This design was run with a modified .lib file in place of the original IHP SG13G2 PDK's. Gate delays, capacitances and power were changed (see the excerpt below), so these are not the results of the original IHP SG13G2. The PDK's .lef, .gds and wire RC files are unchanged.

[src/rtl/gemm_drain.sv]
// Result drain for a GEMM systolic array: grants one matrix at a time into a FWFT buffer.
// Optional build macro GEMM_DRAIN_STATS_EN enables the delivered-matrix counter on o_mat_cnt.
module gemm_drain #(
  parameter int C_DATA_WIDTH = 32,
  parameter int C_DIM        = 4,
  parameter int C_FIFO_DEPTH = 2 * C_DIM * C_DIM
) (
  input  logic                    clock,
  input  logic                    i_reset_n,
  input  logic [C_DATA_WIDTH-1:0] in_data,
  input  logic                    in_valid,
  output logic                    o_rd_output,
  output logic [C_DATA_WIDTH-1:0] out_data,
  output logic                    out_valid,
  input  logic                    out_ready,
  output logic                    out_last,
  output logic                    o_overflow,
  output logic                    o_protocol_err,
  output logic [15:0]             o_mat_cnt
);

  localparam int MAT = C_DIM * C_DIM;
  localparam int PW  = (C_FIFO_DEPTH > 1) ? $clog2(C_FIFO_DEPTH) : 1;
  localparam int CW  = $clog2(C_FIFO_DEPTH + 1);
  localparam int BW  = (MAT > 1) ? $clog2(MAT) : 1;

  typedef enum logic [1:0] {IDLE, GRANT, COLLECT} state_t;

  state_t                  state, state_nxt;
  logic [C_DATA_WIDTH-1:0] mem [C_FIFO_DEPTH];
  logic [C_FIFO_DEPTH-1:0] tag_mem;
  logic [PW-1:0]           wr_ptr, rd_ptr;
  logic [CW-1:0]           count;
  logic [BW-1:0]           beat;
  logic                    accept, push, pop, full, beat_last, grant_ok;
  logic [CW-1:0]           free_after_pop;

  assign out_valid      = (count != '0);
  assign pop            = out_valid && out_ready;
  assign full           = (count == CW'(C_FIFO_DEPTH));
  assign push           = accept && (!full || pop);
  assign beat_last      = (beat == BW'(MAT - 1));
  // A matrix is only granted once the whole of it is guaranteed to fit.
  assign free_after_pop = CW'(C_FIFO_DEPTH) - count + CW'(pop);
  assign grant_ok       = (free_after_pop >= CW'(MAT));
  assign out_data       = out_valid ? mem[rd_ptr] : '0;
  assign out_last       = out_valid && tag_mem[rd_ptr];

  always_ff @(posedge clock) begin
    if (!i_reset_n) state <= IDLE;
    else            state <= state_nxt;
  end

  always_comb begin
    state_nxt = state;
    case (state)
      IDLE:    if (grant_ok) state_nxt = GRANT;
      GRANT:   if (in_valid) state_nxt = beat_last ? IDLE : COLLECT;
      COLLECT: if (in_valid && beat_last) state_nxt = IDLE;
      default: state_nxt = IDLE;
    endcase
  end

  always_comb begin
    o_rd_output = (state == GRANT);
    accept      = in_valid && (state != IDLE);
  end

  always_ff @(posedge clock) begin
    if (!i_reset_n) begin
      wr_ptr         <= '0;
      rd_ptr         <= '0;
      count          <= '0;
      beat           <= '0;
      o_overflow     <= 1'b0;
      o_protocol_err <= 1'b0;
    end else begin
      if (accept) beat <= beat_last ? '0 : beat + 1'b1;
      if (push) wr_ptr <= (wr_ptr == PW'(C_FIFO_DEPTH - 1)) ? '0 : wr_ptr + 1'b1;
      if (pop)  rd_ptr <= (rd_ptr == PW'(C_FIFO_DEPTH - 1)) ? '0 : rd_ptr + 1'b1;
      if (push && !pop)      count <= count + 1'b1;
      else if (pop && !push) count <= count - 1'b1;
      if (accept && !push) o_overflow <= 1'b1;
      if (in_valid && (state == IDLE)) o_protocol_err <= 1'b1;
    end
  end

  // Storage needs no reset: out_data/out_last are masked while the buffer is empty.
  always_ff @(posedge clock) begin
    if (push) begin
      mem[wr_ptr]     <= in_data;
      tag_mem[wr_ptr] <= beat_last;
    end
  end

`ifdef GEMM_DRAIN_STATS_EN
  logic [15:0] mat_cnt;

  always_ff @(posedge clock) begin
    if (!i_reset_n)          mat_cnt <= '0;
    else if (pop && out_last) mat_cnt <= mat_cnt + 16'd1;
  end

  assign o_mat_cnt = mat_cnt;
`else
  assign o_mat_cnt = '0;
`endif

endmodule

[config.mk]
export PLATFORM = ihp-sg13g2
export DESIGN_NAME = gemm_drain
export DESIGN_NICKNAME = d
export VERILOG_FILES = /design/src/rtl/gemm_drain.sv
export SDC_FILE = /design/constraint.sdc
export NUM_CORES = 1
export LEC_CHECK = 0
export ABC_AREA = 1
export ABC_CLOCK_PERIOD_IN_PS = 5600
export BUFFER_PORTS_ARGS = -buffer_cell sg13g2_buf_2
export CORE_ASPECT_RATIO = 0.8
export CORE_MARGIN = 20
export CORE_UTILIZATION = 50
export DETAILED_ROUTE_END_ITERATION = 8
export HOLD_SLACK_MARGIN = 0.12
export LIB_FILES = /design/modified/sg13g2_stdcell_typ_1p20V_25C.lib
export PLACE_DENSITY_LB_ADDON = 0.12
export SYNTH_ARGS = -nofsm -noshare
export SYNTH_HDL_FRONTEND = slang
export SYNTH_SLANG_ARGS = --single-unit
export TNS_END_PERCENT = 10
[constraint.sdc]
create_clock -name clock -period 5.6 [get_ports clock]
set_clock_uncertainty 0.2 [all_clocks]
set_input_delay 0.84 -clock clock [delete_from_list [all_inputs] [get_ports clock]]
set_output_delay 0.84 -clock clock [all_outputs]
set_load 0.05 [all_outputs]
[ihp-sg13g2_excerpts/config.mk]
# Excerpt of ihp-sg13g2/config.mk
# A value set with ?= is a default, which the design's own settings replace.
export DONT_USE_CELLS += \
sg13g2_lgcp_1 \
sg13g2_sighold \
sg13g2_slgcp_1 \
sg13g2_dfrbp_2
export CORE_MARGIN ?= 17.5
export PLACE_DENSITY ?= 0.65
export MIN_ROUTING_LAYER    ?= Metal2
export MAX_ROUTING_LAYER    ?= Metal5
[ihp-sg13g2_excerpts/tech.lef]
# Excerpt of ihp-sg13g2/lef/sg13g2_tech.lef
LAYER Metal2
  TYPE ROUTING ;
  DIRECTION VERTICAL ;
  PITCH 0.48 ;
  WIDTH 0.20 ;
END Metal2
LAYER Metal3
  TYPE ROUTING ;
  DIRECTION HORIZONTAL ;
  PITCH 0.42 ;
  WIDTH 0.20 ;
END Metal3
LAYER Metal4
  TYPE ROUTING ;
  DIRECTION VERTICAL ;
  PITCH 0.48 ;
  WIDTH 0.20 ;
END Metal4
LAYER Metal5
  TYPE ROUTING ;
  DIRECTION HORIZONTAL ;
  PITCH 0.42 ;
  WIDTH 0.20 ;
END Metal5
# Excerpt of ihp-sg13g2/lef/sg13g2_stdcell.lef
SITE CoreSite
  CLASS CORE ;
  SIZE 0.48 BY 3.78 ;
END CoreSite
[ihp-sg13g2_excerpts/setRC.tcl]
# Excerpt of ihp-sg13g2/setRC.tcl
# Resistance in kohm and capacitance in pF, per um of wire. Final timing uses extracted values instead.
set_layer_rc -layer Metal2 -resistance 2.53519E-03 -capacitance 1.69121E-04
set_layer_rc -layer Metal3 -resistance 1.54329E-03 -capacitance 1.82832E-04
set_layer_rc -layer Metal4 -resistance 6.31424E-04 -capacitance 1.66454E-04
set_layer_rc -layer Metal5 -resistance 6.84051E-04 -capacitance 8.57431E-05
set_wire_rc -signal -resistance 2.07259E-03 -capacitance 1.73072E-04
set_wire_rc -clock -resistance 2.48603E-03 -capacitance 1.44812E-04
[ihp-sg13g2_excerpts/modified/cells.lib]
/* modified .lib (not the original values) */
/* An excerpt, not the whole library; the values are the modified ones that the flow read. Cells:
   for some kinds of gate, the type with the most instances after synthesis (run 1). Some cells of
   the worst setup path after layout (run 1) are included. Some of that path's arcs have their delay
   table, with only the index points near the path's slews and loads. Of an arc's conditions, only
   those that set its delay on the path are kept. Further tables are examples, with their first few
   index points only. Everything else is left out. */
/* /design/modified/sg13g2_stdcell_typ_1p20V_25C.lib (modified) */
library (sg13g2_stdcell_typ_1p20V_25C) {
  delay_model : table_lookup;
  capacitive_load_unit (1,pf);
  leakage_power_unit : "1pW";
  time_unit : "1ns";
  voltage_unit : "1V";
  input_threshold_pct_fall : 50;
  input_threshold_pct_rise : 50;
  nom_voltage : 1.2;
  output_threshold_pct_fall : 50;
  output_threshold_pct_rise : 50;
  slew_lower_threshold_pct_fall : 20;
  slew_lower_threshold_pct_rise : 20;
  slew_upper_threshold_pct_fall : 80;
  slew_upper_threshold_pct_rise : 80;
  power_lut_template (POWER_7x7ds1) {
    variable_1 : input_transition_time;
    variable_2 : total_output_net_capacitance;
  }
  lu_table_template (TIMING_DELAY_7x7ds1) {
    variable_1 : input_net_transition;
    variable_2 : total_output_net_capacitance;
  }
  power_lut_template (passive_POWER_7x1ds1) {
    variable_1 : input_transition_time;
  }
  cell (sg13g2_a21oi_1) {
    area : 9.072;
    cell_leakage_power : 50.3699;
    pin (Y) {
      direction : "output";
      function : "!((A1*A2)+B1)";
    }
    pin (A1) {
      direction : "input";
      capacitance : 0.00394824;
    }
    pin (A2) {
      direction : "input";
      capacitance : 0.00399483;
    }
    pin (B1) {
      direction : "input";
      capacitance : 0.00377056;
    }
  }
  cell (sg13g2_a221oi_1) {
    area : 14.5152;
    pin (Y) {
      direction : "output";
      function : "!((A1*A2)+(B1*B2)+C1)";
      timing () {
        related_pin : "A1";
        timing_sense : negative_unate;
        timing_type : combinational;
        when : "(A2 * B1 * !B2 * !C1)";
        cell_rise (TIMING_DELAY_7x7ds1) {
          index_1 ("0.0186, 0.0966");
          index_2 ("0.001, 0.0234, 0.039");
          values ( \
            "0.100383, 0.288909, 0.418226", \
            "0.127029, 0.317532, 0.44717" \
          );
        }
      }
    }
    pin (A1) {
      direction : "input";
      capacitance : 0.00388618;
    }
    pin (A2) {
      direction : "input";
      capacitance : 0.00393324;
    }
    pin (B1) {
      direction : "input";
      capacitance : 0.00383113;
    }
    pin (B2) {
      direction : "input";
      capacitance : 0.00395697;
    }
    pin (C1) {
      direction : "input";
      capacitance : 0.00374123;
    }
  }
  cell (sg13g2_and2_1) {
    area : 9.072;
    cell_leakage_power : 63.3006;
    pin (X) {
      direction : "output";
      function : "(A*B)";
      timing () {
        related_pin : "A";
        timing_sense : positive_unate;
        timing_type : combinational;
        cell_fall (TIMING_DELAY_7x7ds1) {
          index_1 ("0.0186, 0.0966");
          index_2 ("0.001, 0.0234");
          values ( \
            "0.0445406, 0.0887154", \
            "0.0710506, 0.116327" \
          );
        }
      }
    }
    pin (A) {
      direction : "input";
      capacitance : 0.00355958;
    }
    pin (B) {
      direction : "input";
      capacitance : 0.00355057;
    }
  }
  cell (sg13g2_buf_1) {
    area : 7.2576;
    cell_leakage_power : 48.5395;
    pin (X) {
      direction : "output";
      function : "A";
    }
    pin (A) {
      direction : "input";
      capacitance : 0.0027387;
    }
  }
  cell (sg13g2_buf_2) {
    area : 9.072;
    pin (X) {
      direction : "output";
      function : "A";
      timing () {
        related_pin : "A";
        timing_sense : positive_unate;
        timing_type : combinational;
        cell_rise (TIMING_DELAY_7x7ds1) {
          index_1 ("0.0186, 0.0966, 0.174, 0.3294, 0.6408, 1.263");
          index_2 ("0.0468, 0.078, 0.1296");
          values ( \
            "0.172897, 0.232855, 0.331428", \
            "0.225671, 0.285563, 0.384067", \
            "0.260888, 0.320872, 0.419498", \
            "0.314712, 0.37372, 0.471772", \
            "0.394216, 0.452604, 0.549676", \
            "0.504793, 0.564321, 0.660737" \
          );
        }
      }
    }
    pin (A) {
      direction : "input";
      capacitance : 0.0031693;
    }
  }
  cell (sg13g2_dfrbpq_1) {
    area : 48.9888;
    cell_leakage_power : 331.835;
    pin (Q) {
      direction : "output";
      function : "IQ";
      timing () {
        related_pin : "CLK";
        timing_sense : non_unate;
        timing_type : rising_edge;
        cell_rise (TIMING_DELAY_7x7ds1) {
          index_1 ("0.0186, 0.0966");
          index_2 ("0.0234, 0.039");
          values ( \
            "0.31461, 0.376118", \
            "0.368777, 0.43045" \
          );
        }
      }
    }
    pin (CLK) {
      direction : "input";
      capacitance : 0.00279738;
      internal_power () {
        rise_power (passive_POWER_7x1ds1) {
          index_1 ("0.0186, 0.0966, 0.174");
          values ( \
            "0.0140294, 0.0135388, 0.0135724" \
          );
        }
      }
    }
    pin (D) {
      direction : "input";
      capacitance : 0.00143382;
    }
    pin (RESET_B) {
      direction : "input";
      capacitance : 0.00513753;
    }
    ff (IQ,IQN) {
      clear : "RESET_B'";
      clocked_on : "CLK";
      next_state : "D";
    }
  }
  cell (sg13g2_inv_1) {
    area : 5.4432;
    cell_leakage_power : 32.1316;
    pin (Y) {
      direction : "output";
      function : "!(A)";
      timing () {
        related_pin : "A";
        timing_sense : negative_unate;
        timing_type : combinational;
        cell_rise (TIMING_DELAY_7x7ds1) {
          index_1 ("0.0186, 0.0966");
          index_2 ("0.001, 0.0234");
          values ( \
            "0.0168631, 0.0696155", \
            "0.0326634, 0.104451" \
          );
        }
      }
    }
    pin (A) {
      direction : "input";
      capacitance : 0.00369901;
    }
  }
  cell (sg13g2_mux2_1) {
    area : 18.144;
    cell_leakage_power : 150.267;
    pin (X) {
      direction : "output";
      function : "(!S*A0)+(S*A1)";
      timing () {
        related_pin : "A0";
        timing_sense : positive_unate;
        timing_type : combinational;
        cell_rise (TIMING_DELAY_7x7ds1) {
          index_1 ("0.0186, 0.0966, 0.174");
          index_2 ("0.001, 0.0234");
          values ( \
            "0.113533, 0.215019", \
            "0.164568, 0.266532", \
            "0.199297, 0.302544" \
          );
        }
      }
    }
    pin (A0) {
      direction : "input";
      capacitance : 0.00289177;
    }
    pin (A1) {
      direction : "input";
      capacitance : 0.00299999;
    }
    pin (S) {
      direction : "input";
      capacitance : 0.00525232;
    }
  }
  cell (sg13g2_nand2_1) {
    area : 7.2576;
    cell_leakage_power : 60.9342;
    pin (Y) {
      direction : "output";
      function : "!(A*B)";
      internal_power () {
        related_pin : "B";
        rise_power (POWER_7x7ds1) {
          index_1 ("0.0186, 0.0966, 0.174");
          index_2 ("0.001, 0.0234, 0.039");
          values ( \
            "0.00339513, 0.00365192, 0.00360896", \
            "0.00312961, 0.00341498, 0.00342403", \
            "0.0033321, 0.00330765, 0.00337224" \
          );
        }
      }
    }
    pin (A) {
      direction : "input";
      capacitance : 0.00346312;
    }
    pin (B) {
      direction : "input";
      capacitance : 0.00357374;
    }
  }
  cell (sg13g2_nand3_1) {
    area : 9.072;
    pin (Y) {
      direction : "output";
      function : "!(A*B*C)";
      timing () {
        related_pin : "A";
        timing_sense : negative_unate;
        timing_type : combinational;
        cell_rise (TIMING_DELAY_7x7ds1) {
          index_1 ("0.0186, 0.0966, 0.174");
          index_2 ("0.001, 0.0234, 0.039");
          values ( \
            "0.0243377, 0.0849178, 0.125995", \
            "0.0468295, 0.12575, 0.168147", \
            "0.0579904, 0.158197, 0.20548" \
          );
        }
      }
    }
    pin (A) {
      direction : "input";
      capacitance : 0.00345572;
    }
    pin (B) {
      direction : "input";
      capacitance : 0.00361139;
    }
    pin (C) {
      direction : "input";
      capacitance : 0.003575;
    }
  }
  cell (sg13g2_nor2_1) {
    area : 7.2576;
    cell_leakage_power : 53.071;
    pin (Y) {
      direction : "output";
      function : "!(A+B)";
      timing () {
        related_pin : "A";
        timing_sense : negative_unate;
        timing_type : combinational;
        cell_rise (TIMING_DELAY_7x7ds1) {
          index_1 ("0.0186, 0.0966");
          index_2 ("0.001, 0.0234, 0.039");
          values ( \
            "0.0406895, 0.167729, 0.254815", \
            "0.0636423, 0.197919, 0.285297" \
          );
        }
      }
    }
    pin (A) {
      direction : "input";
      capacitance : 0.0040137;
    }
    pin (B) {
      direction : "input";
      capacitance : 0.00385316;
    }
  }
  cell (sg13g2_o21ai_1) {
    area : 9.072;
    cell_leakage_power : 73.4512;
    pin (Y) {
      direction : "output";
      function : "!((A1+A2)*B1)";
      timing () {
        related_pin : "A1";
        timing_sense : negative_unate;
        timing_type : combinational;
        cell_fall (TIMING_DELAY_7x7ds1) {
          index_1 ("0.174, 0.3294");
          index_2 ("0.001, 0.0234");
          values ( \
            "0.0880883, 0.202172", \
            "0.109241, 0.249458" \
          );
        }
      }
      internal_power () {
        related_pin : "B1";
        rise_power (POWER_7x7ds1) {
          index_1 ("0.0186, 0.0966, 0.174");
          index_2 ("0.001, 0.0234");
          values ( \
            "0.00243386, 0.00317192", \
            "0.00221345, 0.00283272", \
            "0.00242654, 0.00262483" \
          );
        }
      }
    }
    pin (A1) {
      direction : "input";
      capacitance : 0.00451788;
    }
    pin (A2) {
      direction : "input";
      capacitance : 0.0044764;
    }
    pin (B1) {
      direction : "input";
      capacitance : 0.0043009;
    }
  }
  cell (sg13g2_tiehi) {
    area : 7.2576;
    cell_leakage_power : 29.033;
    pin (L_HI) {
      direction : "output";
      function : "1";
    }
  }
  cell (sg13g2_xnor2_1) {
    area : 14.5152;
    cell_leakage_power : 111.017;
    pin (Y) {
      direction : "output";
      function : "!(A^B)";
      timing () {
        related_pin : "A";
        timing_sense : non_unate;
        timing_type : combinational;
        cell_rise (TIMING_DELAY_7x7ds1) {
          index_1 ("0.0186, 0.0966, 0.174");
          index_2 ("0.001, 0.0234, 0.039");
          values ( \
            "0.0756106, 0.259117, 0.384122", \
            "0.113894, 0.30383, 0.429342", \
            "0.137676, 0.34245, 0.469046" \
          );
        }
      }
    }
    pin (A) {
      direction : "input";
      capacitance : 0.00730833;
    }
    pin (B) {
      direction : "input";
      capacitance : 0.0066148;
    }
  }
}
Results with the modified .lib:
### Use of the excerpt's cells after synthesis (run 1)

Cells by type:

| cell type | number | total area (um^2) |
|---|---|---|
| o21ai_1 | 1365 | 12383.3 |
| nand2_1 | 1115 | 8092.2 |
| dfrbpq_1 | 1085 | 53152.8 |
| nand3_1 | 626 | 5679.1 |
| inv_1 | 337 | 1834.4 |
| a21oi_1 | 323 | 2930.3 |
| buf_1 | 302 | 2191.8 |
| buf_2 | 145 | 1315.4 |
| and2_1 | 46 | 417.3 |
| nor2_1 | 27 | 196.0 |
| a221oi_1 | 23 | 333.8 |
| mux2_1 | 4 | 72.6 |
| xnor2_1 | 2 | 29.0 |
| tiehi | 1 | 7.3 |
| other types (17) | 689 | 8251.8 |
| all cells | 6090 | 96887.0 |

### Worst setup path after layout (run 1), arc by arc

Loads are pin plus wire capacitance. Wire resistance can move a delay away from a plain table lookup.

| launch | value |
|---|---|
| kind | flip-flop to output port |
| clock arrival at the launching flip-flop | 0.6419 ns |

Arc by arc:

| cell type | timing arc | edges | input wire delay (ns) | slew at the input (ns) | fanout | load capacitance (pF) | arc delay (ns) | output arrival (ns) |
|---|---|---|---|---|---|---|---|---|
| dfrbpq_1 | CLK->Q | rise->rise | 0.0000 | 0.0365 | 5 | 0.0295 | 0.3509 | 0.9928 |
| buf_8 | A->X | rise->rise | 0.0002 | 0.1777 | 8 | 0.0699 | 0.2013 | 1.1943 |
| buf_2 | A->X | rise->rise | 0.0014 | 0.0709 | 8 | 0.0742 | 0.2598 | 1.4554 |
| buf_1 | A->X | rise->rise | 0.0010 | 0.2153 | 8 | 0.0608 | 0.3867 | 1.8431 |
| buf_1 | A->X | rise->rise | 0.0037 | 0.3454 | 8 | 0.0473 | 0.3716 | 2.2183 |
| buf_1 | A->X | rise->rise | 0.0012 | 0.2719 | 6 | 0.0327 | 0.2968 | 2.5163 |
| buf_1 | A->X | rise->rise | 0.0005 | 0.1917 | 8 | 0.0394 | 0.3000 | 2.8168 |
| o21ai_1 | A1->Y | rise->fall | 0.0006 | 0.2278 | 1 | 0.0044 | 0.1142 | 2.9315 |
| nand3_1 | A->Y | fall->rise | 0.0000 | 0.0673 | 1 | 0.0043 | 0.0489 | 2.9804 |
| nand3_1 | B->Y | rise->fall | 0.0000 | 0.0672 | 1 | 0.0050 | 0.0899 | 3.0704 |
| and2_1 | A->X | fall->fall | 0.0000 | 0.0781 | 1 | 0.0054 | 0.0737 | 3.1441 |
| a221oi_1 | A1->Y | fall->rise | 0.0000 | 0.0330 | 1 | 0.0232 | 0.2924 | 3.4366 |
| buf_2 | A->X | rise->rise | 0.0009 | 0.3429 | 1 | 0.0533 | 0.3298 | 3.7673 |

| at the end point | value |
|---|---|
| arrival | 3.7684 ns |
| required time | 4.5600 ns |
| slack | 0.7916 ns |

Results with the modified .lib:
==> impl_metrics.yaml, run 1 <==
run_status:
  outcome: "finished, violations left"
  violations: "fanout limit"
clock_network:
  clock_latency_ns: 0.63
  clk_pin_slew_ns: 0.04
  cts_max_level: 5
  cts_tree: "built"
  clock-root-buffer: "buf_16"
  ctsLongestPathBuffers: 4
  clkSinkCount: 1085
  cts_inserted_buffers: 185
logic_synthesis:
  yosysWarningCount: 1
  postSynthAreaPerCell_um2: 15.9
  syn-cell-area_um2: 96900
  synth_area_leaders: "dfrbpq_1, o21ai_1, nand2_1"
  synth_top_cell_area_share_pct: 54.9
  synth_cell_type_count: 31
  yosysTopAreaCell: "dfrbpq_1"
  syn_inst: 6090
  ys_seq_area_share_pct: 54.9
  synth-seq-cells: 1085
die:
  die_h_um: 434
  rows: 103
  boundaryPins: 89
  core_area_um2: 191000
  tap_cells: 0
  die_w_um: 532
  die-area_um2: 231000
  start_util_pct: 50.6
placement:
  dp_slack_ns: 1.44
  io_buffers: 72
  dpl.hpwl_mm: 170
  gp_congestion: 0.488
timing:
  fin_tns_setup_ns: 0
  holdWs_ns: 0.185
  report.final.slew_viol_count: 0
  post-route-period-util_pct: 85.9
  period_needed_ns: 4.81
  worst_pin_slew_ns: 0.885
  setup_viol: 0
  fmax_ghz: 0.208
  drv_fanout: 1
  rsz0062_at_grt: "no"
  finalHoldViolations: 0
  final.setup.worst_slack_ns: 0.792
  max_slew_margin_pct: 64.7
worst_setup_path:
  critPathCaptureType: "primary output"
  required_ns: 4.56
  path_max_fanout: 8
  worstPathArrival_ns: 3.77
  path_class: "register to primary output"
  worstSetupStartpointType: "register"
detailed_routing:
  dr.pass1.iters: 5
  wirelength_mm: 225
  wl_per_cell_um: 29.3
  post-route-drc-count: 0
  ant_nets: 0
  drt-vias-per-instance: 5.88
  vias: 45200
  drtIter0Drc: 2498
job:
  drv_cap: 0
grt:
  grt_pass1_vias: 44700
  grt_first_pass_wirelength_mm: 332
  grt-ovfl-total: 0
  grt_usage_pct: 12.3
  grt_start_max_net_pins: 17
  antenna_found_initial: 2
power_and_ir_drop:
  vdd_drop_max_uv: 10700
  p_leak_uw: 2.83
  power_uw: 27600
  powerDensity_nw_per_um2: 243
cells_and_area:
  antenna_cells: 0
  seq_area_um2: 53200
  finish.net_count: 7712
  area_growth_pct: 17.4
  fillCellCount: 10200
  drive_gt1_share_pct: 4.39
  mostFrequentLayoutCell: "o21ai_1"
  mostFrequentLayoutCells: "o21ai_1, nand2_1, dfrbpq_1, tiehi, buf_1"
  multi_input_area_um2: 35200
hold_path:
  worstHoldPathType: "register to register"
-- final timing paths --
check                   start      endpoint  slack [ns]  cells past startpoint
hold / removal    mem[17][23]   mem[17][23]        0.19                      2
hold reg to reg   mem[17][23]   mem[17][23]        0.19                      2
setup / recovery     register  out_data[14]        0.79                     12
setup reg to reg     state[1]   mem[30][31]        2.12                     11
-- flip-flops by register name, summed over array words and instances (netlist names), named ones only --
signal and count:
rd_ptr 5, count 6, state 2, o_protocol_err 1
o_overflow 1, wr_ptr 5, tag_mem 32, mem 1024
beat 4
-- synth_stat cells --
library cell and number:
nand2_1 1115, and2_1 46, nor2_2 2, nor2_1 27, tielo 1, buf_1 302, and3_1 5, nand3b_1 3
mux2_1 4, nand2b_1 467, nand3_1 626, xnor2_1 2, nor3_1 9, buf_2 145, tiehi 1, a21oi_1 323
a221oi_1 23, a22oi_1 3, inv_2 1, a21o_1 14, nor3_2 5, o21ai_1 1365, inv_1 337, xor2_1 1
nor2b_1 1, buf_8 110, nand4_1 2, dfrbpq_1 1085, nor2b_2 2, buf_4 42, nand2_2 21
-- power by group --
part,switching (uW),internal (uW)
combinational,2270,1310
sequential,160,13900
clock,2680,7280
total,5100,22500
-- cell families after synthesis --
kind of cell / share of synthesized area [%]
compound gates: 16.4
xor+xnor: 0.0449
buf+inv: 8.83
flops: 54.9
mux: 0.0749
other cells: 0.0150
simple gates: 19.8
-- routing by layer --
layer | track usage (%) | wire [um]
Metal2 | 28.3 | 112000
Metal4 | 0.248 | 7710
Metal5 | 0 | 160
Metal3 | 21.2 | 105000
-- worst max-delay path, cell delays in order, from the launching register on --
cell and delay (ns):
dfrbpq_1 0.35, buf_8 0.20, buf_2 0.26, buf_1 0.39, buf_1 0.37, buf_1 0.30, buf_1 0.30, o21ai_1 0.11
nand3_1 0.05, nand3_1 0.09, and2_1 0.07, a221oi_1 0.29, buf_2 0.33
-- through the flow --
| stage | std cells | util (%) | instance area, um2 |
|---|---|---|---|
| finish | 7683 | 59.4 | 114000 |
| global route | 7683 | 59.4 | 114000 |
| CTS | 7681 | 59.4 | 114000 |
| detailed placement | 7486 | 54.8 | 105000 |
| global placement | 7486 | 54.8 | 105000 |
| floorplan | 7189 | - | 105000 |
-- area by class of cell --
type	instances	share of cell area [%]
Multi-Input combinational cell	4066	30.9
Timing Repair Buffer	899	5.99
Sequential cell	1085	46.7
Inverter	338	1.62
Clock buffer	194	7.72
Tie cell	1101	7.03
-- what timing repair did --
action	4_1_cts	5_1_grt
setup buffers	0	0
hold buffers	1	2
endpoints found under the hold margin	1	3
resized for setup	0	0
No activity file was read; power rests on OpenSTA's default activity.
==> inputs of run 2 (changes only) <==
- RECOVER_POWER: not set -> 50
Results with the modified .lib:
==> impl_metrics.yaml, run 2 (synthesis results as in run 1) <==
placement:
  dpl.hpwl_mm: 170
  io_buffers: 72
  place_area_um2: 105000
  gp_congestion: 0.488
grt:
  antenna_found_initial: 2
  grt_use_metal4_pct: 0.248
  grt_pass1_vias: 44700
  grt_usage_pct: 12.3
  grt_use_metal2_pct: 28.3
  use_metal3_pct: 21.2
  grt_first_pass_wirelength_mm: 332
  grt_start_max_net_pins: 17
  top_usage_layer: "Metal2"
  grt-ovfl-total: 0
worst_setup_path:
  reg2regPathDepth: 11
  critPathCaptureType: "primary output"
  path_class: "register to primary output"
  crit_top_cell: "buf_1"
  crit_chain: "buf_8, buf_2, buf_1, buf_1, buf_1, buf_1, o21ai_1, nand3_1, nand3_1, and2_1, a221oi_1, buf_2"
  worstSetupStartpointType: "register"
  required_ns: 4.56
  path_max_fanout: 8
  worstPathArrival_ns: 3.75
  crit_path_max_incr_delay_ns: 0.38
  slowest_stage: "buf_1"
cells_and_area:
  area_growth_pct: 17.2
  final_area_um2: 114000
  largestRegisters: "mem: 1024 flops, tag_mem: 32 flops, count: 6 flops"
  largest_reg_flops: 1024
  seq_area_um2: 53200
  top_register: "mem"
  mostFrequentLayoutCell: "o21ai_1"
  drive_gt1_share_pct: 3.76
  multi_input_area_um2: 35100
  fillCellCount: 10200
  finish.net_count: 7712
  antenna_cells: 0
  mostFrequentLayoutCells: "o21ai_1, nand2_1, dfrbpq_1, tiehi, buf_1"
hold_path:
  holdPathStages: 2
  worstHoldPathType: "register to register"
clock_network:
  clk_pin_slew_ns: 0.04
  cts_setup_buffers: 0
  clock-root-buffer: "buf_16"
  clkSinkCount: 1085
  cts_tree: "built"
  cts_resized: 0
  ctsLongestPathBuffers: 4
  cts_inserted_buffers: 185
  cts_max_level: 5
  clock_latency_ns: 0.63
  hold_buffers: 1
power_and_ir_drop:
  p_leak_uw: 2.83
  vdd_drop_max_uv: 10700
  powerDensity_nw_per_um2: 243
detailed_routing:
  wl_metal4_mm: 8.59
  drt-vias-per-instance: 5.89
  vias: 45300
  drtIter0Drc: 2456
  metal2_length_mm: 111
  metal3RoutedLength_mm: 106
  wl_per_cell_um: 29.3
  dr.pass1.iters: 5
  post-route-drc-count: 0
  wirelength_mm: 225
  ant_nets: 0
timing:
  fmax_ghz: 0.209
  setup_viol: 0
  period_needed_ns: 4.79
  rsz0062_at_grt: "no"
  drv_fanout: 1
  post-route-period-util_pct: 85.5
  max_slew_margin_pct: 62.3
  finalHoldViolations: 0
  worst_pin_slew_ns: 0.944
  report.final.slew_viol_count: 0
  fin_tns_setup_ns: 0
die:
  start_util_pct: 50.6
  core_area_um2: 191000
  rows: 103
  die-area_um2: 231000
  boundaryPins: 89
  die_h_um: 434
  die_w_um: 532
  tap_cells: 0
run_status:
  outcome: "finished, violations left"
  violations: "fanout limit"
job:
  drv_cap: 0
run 2: cell types whose count changed in the layout (fill, tap and decap cells not counted), moves of 2 or more:
cell,previous run,this run
nor2_2,2,0
nand2_2,21,2
nor3_1,9,14
nand2_1,1115,1134
buf_1,784,804
nor2_1,27,29
buf_4,7,2
buf_2,104,89
nor3_2,5,0
run 2: path summary, 6_finish.rpt:
check        slack (ns)           end        from
min                0.18    mem[24][9]  mem[24][9]
max                0.81  out_data[14]    register
max reg2reg        1.80   mem[30][31]    state[1]
min reg2reg        0.18    mem[24][9]  mem[24][9]
run 2: report_power, final:
part / internal, uW / total (uW) / switching [uW]
registers: 13900 / 14100 / 158
logic: 1300 / 3560 / 2260
clock network: 7280 / 9950 / 2670
run 2: cell type report:
class	count	share of cell area, %
Clock buffer	194	7.73
Inverter	338	1.62
Multi-Input combinational cell	4066	30.9
Sequential cell	1085	46.8
Tie cell	1101	7.04
Timing Repair Buffer	899	5.94
run 2: stage by stage:
stage	total power [uW]	hold slack [ns]	utilization, %	setup WS [ns]	instances
floorplan	16800	0.158	-	2.79	7189
global placement	17800	0.170	54.8	1.43	7486
detailed placement	17800	0.174	54.8	1.44	7486
CTS	27600	0.131	59.4	0.668	7681
global route	28300	0.133	59.3	0.462	7683
finish	27600	0.185	59.3	0.813	7683
run 2: critical path: cells and delay by family, from the launching register on:
| kind | cells | cell delay (ns) |
|---|---|---|
| buffers and inverters | 7 | 2.12 |
| and+or+nand+nor | 3 | 0.21 |
| DFF | 1 | 0.35 |
| AOI/OAI and AO/OA | 2 | 0.40 |
run 2: routing by layer:
metal / up-vias / part of all wire [%]
Metal1: 23100 / -
Metal2: 21000 / 49
Metal3: 1105 / 47
Metal4: 6 / 3.8
Metal5: - / 0.0018
==> inputs of run 3 (changes only) <==
- BUFFER_PORTS_ARGS: -buffer_cell sg13g2_buf_2 -> not set
- CAP_MARGIN: not set -> 40
- DONT_BUFFER_PORTS: not set -> 1
- PLACE_DENSITY: not set -> 0.72
- PLACE_DENSITY_LB_ADDON: 0.12 -> not set
Results with the modified .lib:
==> impl_metrics.yaml, run 3 (synthesis results as in run 1) <==
run_status:
  outcome: "finished, violations left"
  violations: "fanout limit"
power_and_ir_drop:
  seqPwrFrac_pct: 51.2
  clockPowerShare_pct: 36.1
  p_leak_uw: 2.86
  p_sw_share_pct: 18.4
  p_int_uw: 22500
  combPwrFrac_pct: 12.7
  vdd_drop_max_uv: 9320
  powerDensity_nw_per_um2: 243
  p_sw_uw: 5060
die:
  rows: 103
  boundaryPins: 89
  die-area_um2: 231000
  core_area_um2: 191000
  die_w_um: 532
  die_h_um: 434
  start_util_pct: 50.6
  tap_cells: 0
grt:
  antenna_found_initial: 7
  grt_first_pass_wirelength_mm: 330
  grt-ovfl-total: 0
  grt_start_max_net_pins: 17
  grt_pass1_vias: 44400
  grt_usage_pct: 12.1
timing:
  worst_pin_slew_ns: 1.17
  fin_tns_setup_ns: 0
  rsz0062_at_grt: "no"
  final.setup.worst_slack_ns: 0.648
  fmax_ghz: 0.202
  post-route-period-util_pct: 88.4
  report.final.slew_viol_count: 0
  max_slew_margin_pct: 53.3
  holdWs_ns: 0.187
  period_needed_ns: 4.95
  drv_fanout: 1
  finalHoldViolations: 0
  setup_viol: 0
hold_path:
  worst_hold_startpoint: "mem[1][9]"
  worstHoldPathType: "register to register"
detailed_routing:
  ant_nets: 0
  drtIter0Drc: 2855
  wl_per_cell_um: 29.1
  dr.pass1.iters: 5
  wirelength_mm: 222
  drt-vias-per-instance: 5.98
  vias: 45600
  post-route-drc-count: 0
clock_network:
  cts_max_level: 5
  clkSinkCount: 1085
  clock_latency_ns: 0.64
  cts_inserted_buffers: 185
  cts_resized: 0
  ctsLongestPathBuffers: 4
  cts_setup_buffers: 0
  clk_pin_slew_ns: 0.04
  cts_tree: "built"
  clock-root-buffer: "buf_16"
worst_setup_path:
  slowest_stage: "a221oi_1"
  path_class: "register to primary output"
  worstPathArrival_ns: 3.91
  worstSetupStartpointType: "register"
  critPathCaptureType: "primary output"
  reg2regPathDepth: 10
  rrSetupSlack_ns: 2.02
  required_ns: 4.56
  crit_top_cell: "buf_1"
  path_max_fanout: 8
  rr_startpoint: "state[1]"
  r2r-end: "mem[27][0]"
  crit_chain: "buf_1, buf_1, buf_1, buf_1, buf_1, buf_1, nand3_1, nand3_1, nand3_1, a221oi_1, buf_2"
  crit_path_max_incr_delay_ns: 0.39
  endpoint: "out_data[5]"
cells_and_area:
  largestRegisters: "mem: 1024 flops, tag_mem: 32 flops, count: 6 flops"
  top_register: "mem"
  largest_reg_flops: 1024
  mostFrequentLayoutCell: "o21ai_1"
  final_area_um2: 113000
  area_growth_pct: 16.9
  finish.net_count: 7665
  drive_gt1_share_pct: 2.99
  mostFrequentLayoutCells: "o21ai_1, nand2_1, dfrbpq_1, tiehi, buf_1"
  stdcell_count: 7637
placement:
  io_buffers: 0
  place_area_um2: 104000
  dpl.cell_count: 7425
  dp_slack_ns: 1.39
  gp_congestion: 0.488
  dpl.hpwl_mm: 168
job:
  drv_cap: 0
## run 3: critical path, delay by kind of cell (launching register included)
kind / cells / cell delay, ns
AND/OR/NAND/NOR: 3 / 0.27
AO/OA/AOI/OAI: 1 / 0.39
buffers and inverters: 7 / 2.25
flip-flops: 1 / 0.37
## run 3: routing by layer
metal / up-vias / routed length (um) / track usage, % / part of all wire [%]
Metal1: 23000 / - / - / -
Metal2: 21200 / 108000 / 28.0 / 49
Metal3: 1361 / 105000 / 20.9 / 47
Metal4: 30 / 9580 / 0.174 / 4.3
Metal5: - / 228 / 0 / 0.10
## run 3: worst min-delay path by stage
stage / cells past startpoint / slack, ns / endpoint
after floorplan: 2 / 0.16 / mem[12][26]
after global placement: 2 / 0.17 / mem[27][23]
after detailed placement: 2 / 0.17 / mem[17][3]
after CTS: 2 / 0.12 / mem[19][3]
after global routing: 2 / 0.13 / mem[17][3]
final: 2 / 0.19 / mem[1][9]
## run 3: repair_timing
item	4_1_cts	5_1_grt
hold buffers	15	0
endpoints found under the setup margin	0	0
hold endpoints to repair	50	0
## run 3: cell type report
type,count,area (um2)
flip-flops and latches,1085,53200
fillers,10000,78200
diodes,1,5.44
tie cells,1101,7990
clock buffers,194,8780
repair buffers,852,6390
multi-input cells,4066,35100
inverters,338,1840
## run 3: metrics by stage
stage	utilization (%)	power [uW]
finish	59.2	27500
global placement	54.5	17600
global route	59.2	28100
CTS	59.2	27500
floorplan	-	16800
detailed placement	54.5	17700
## run 3: power groups by stage
stage                     Clock (uW)  Combinational (uW)  Sequential, uW
after detailed placement           0                3440           14300
after global routing           10200                3780           14100
after floorplan                    0                2610           14200
final                           9920                3500           14100
after global placement             0                3400           14200
after CTS                       9930                3470           14100
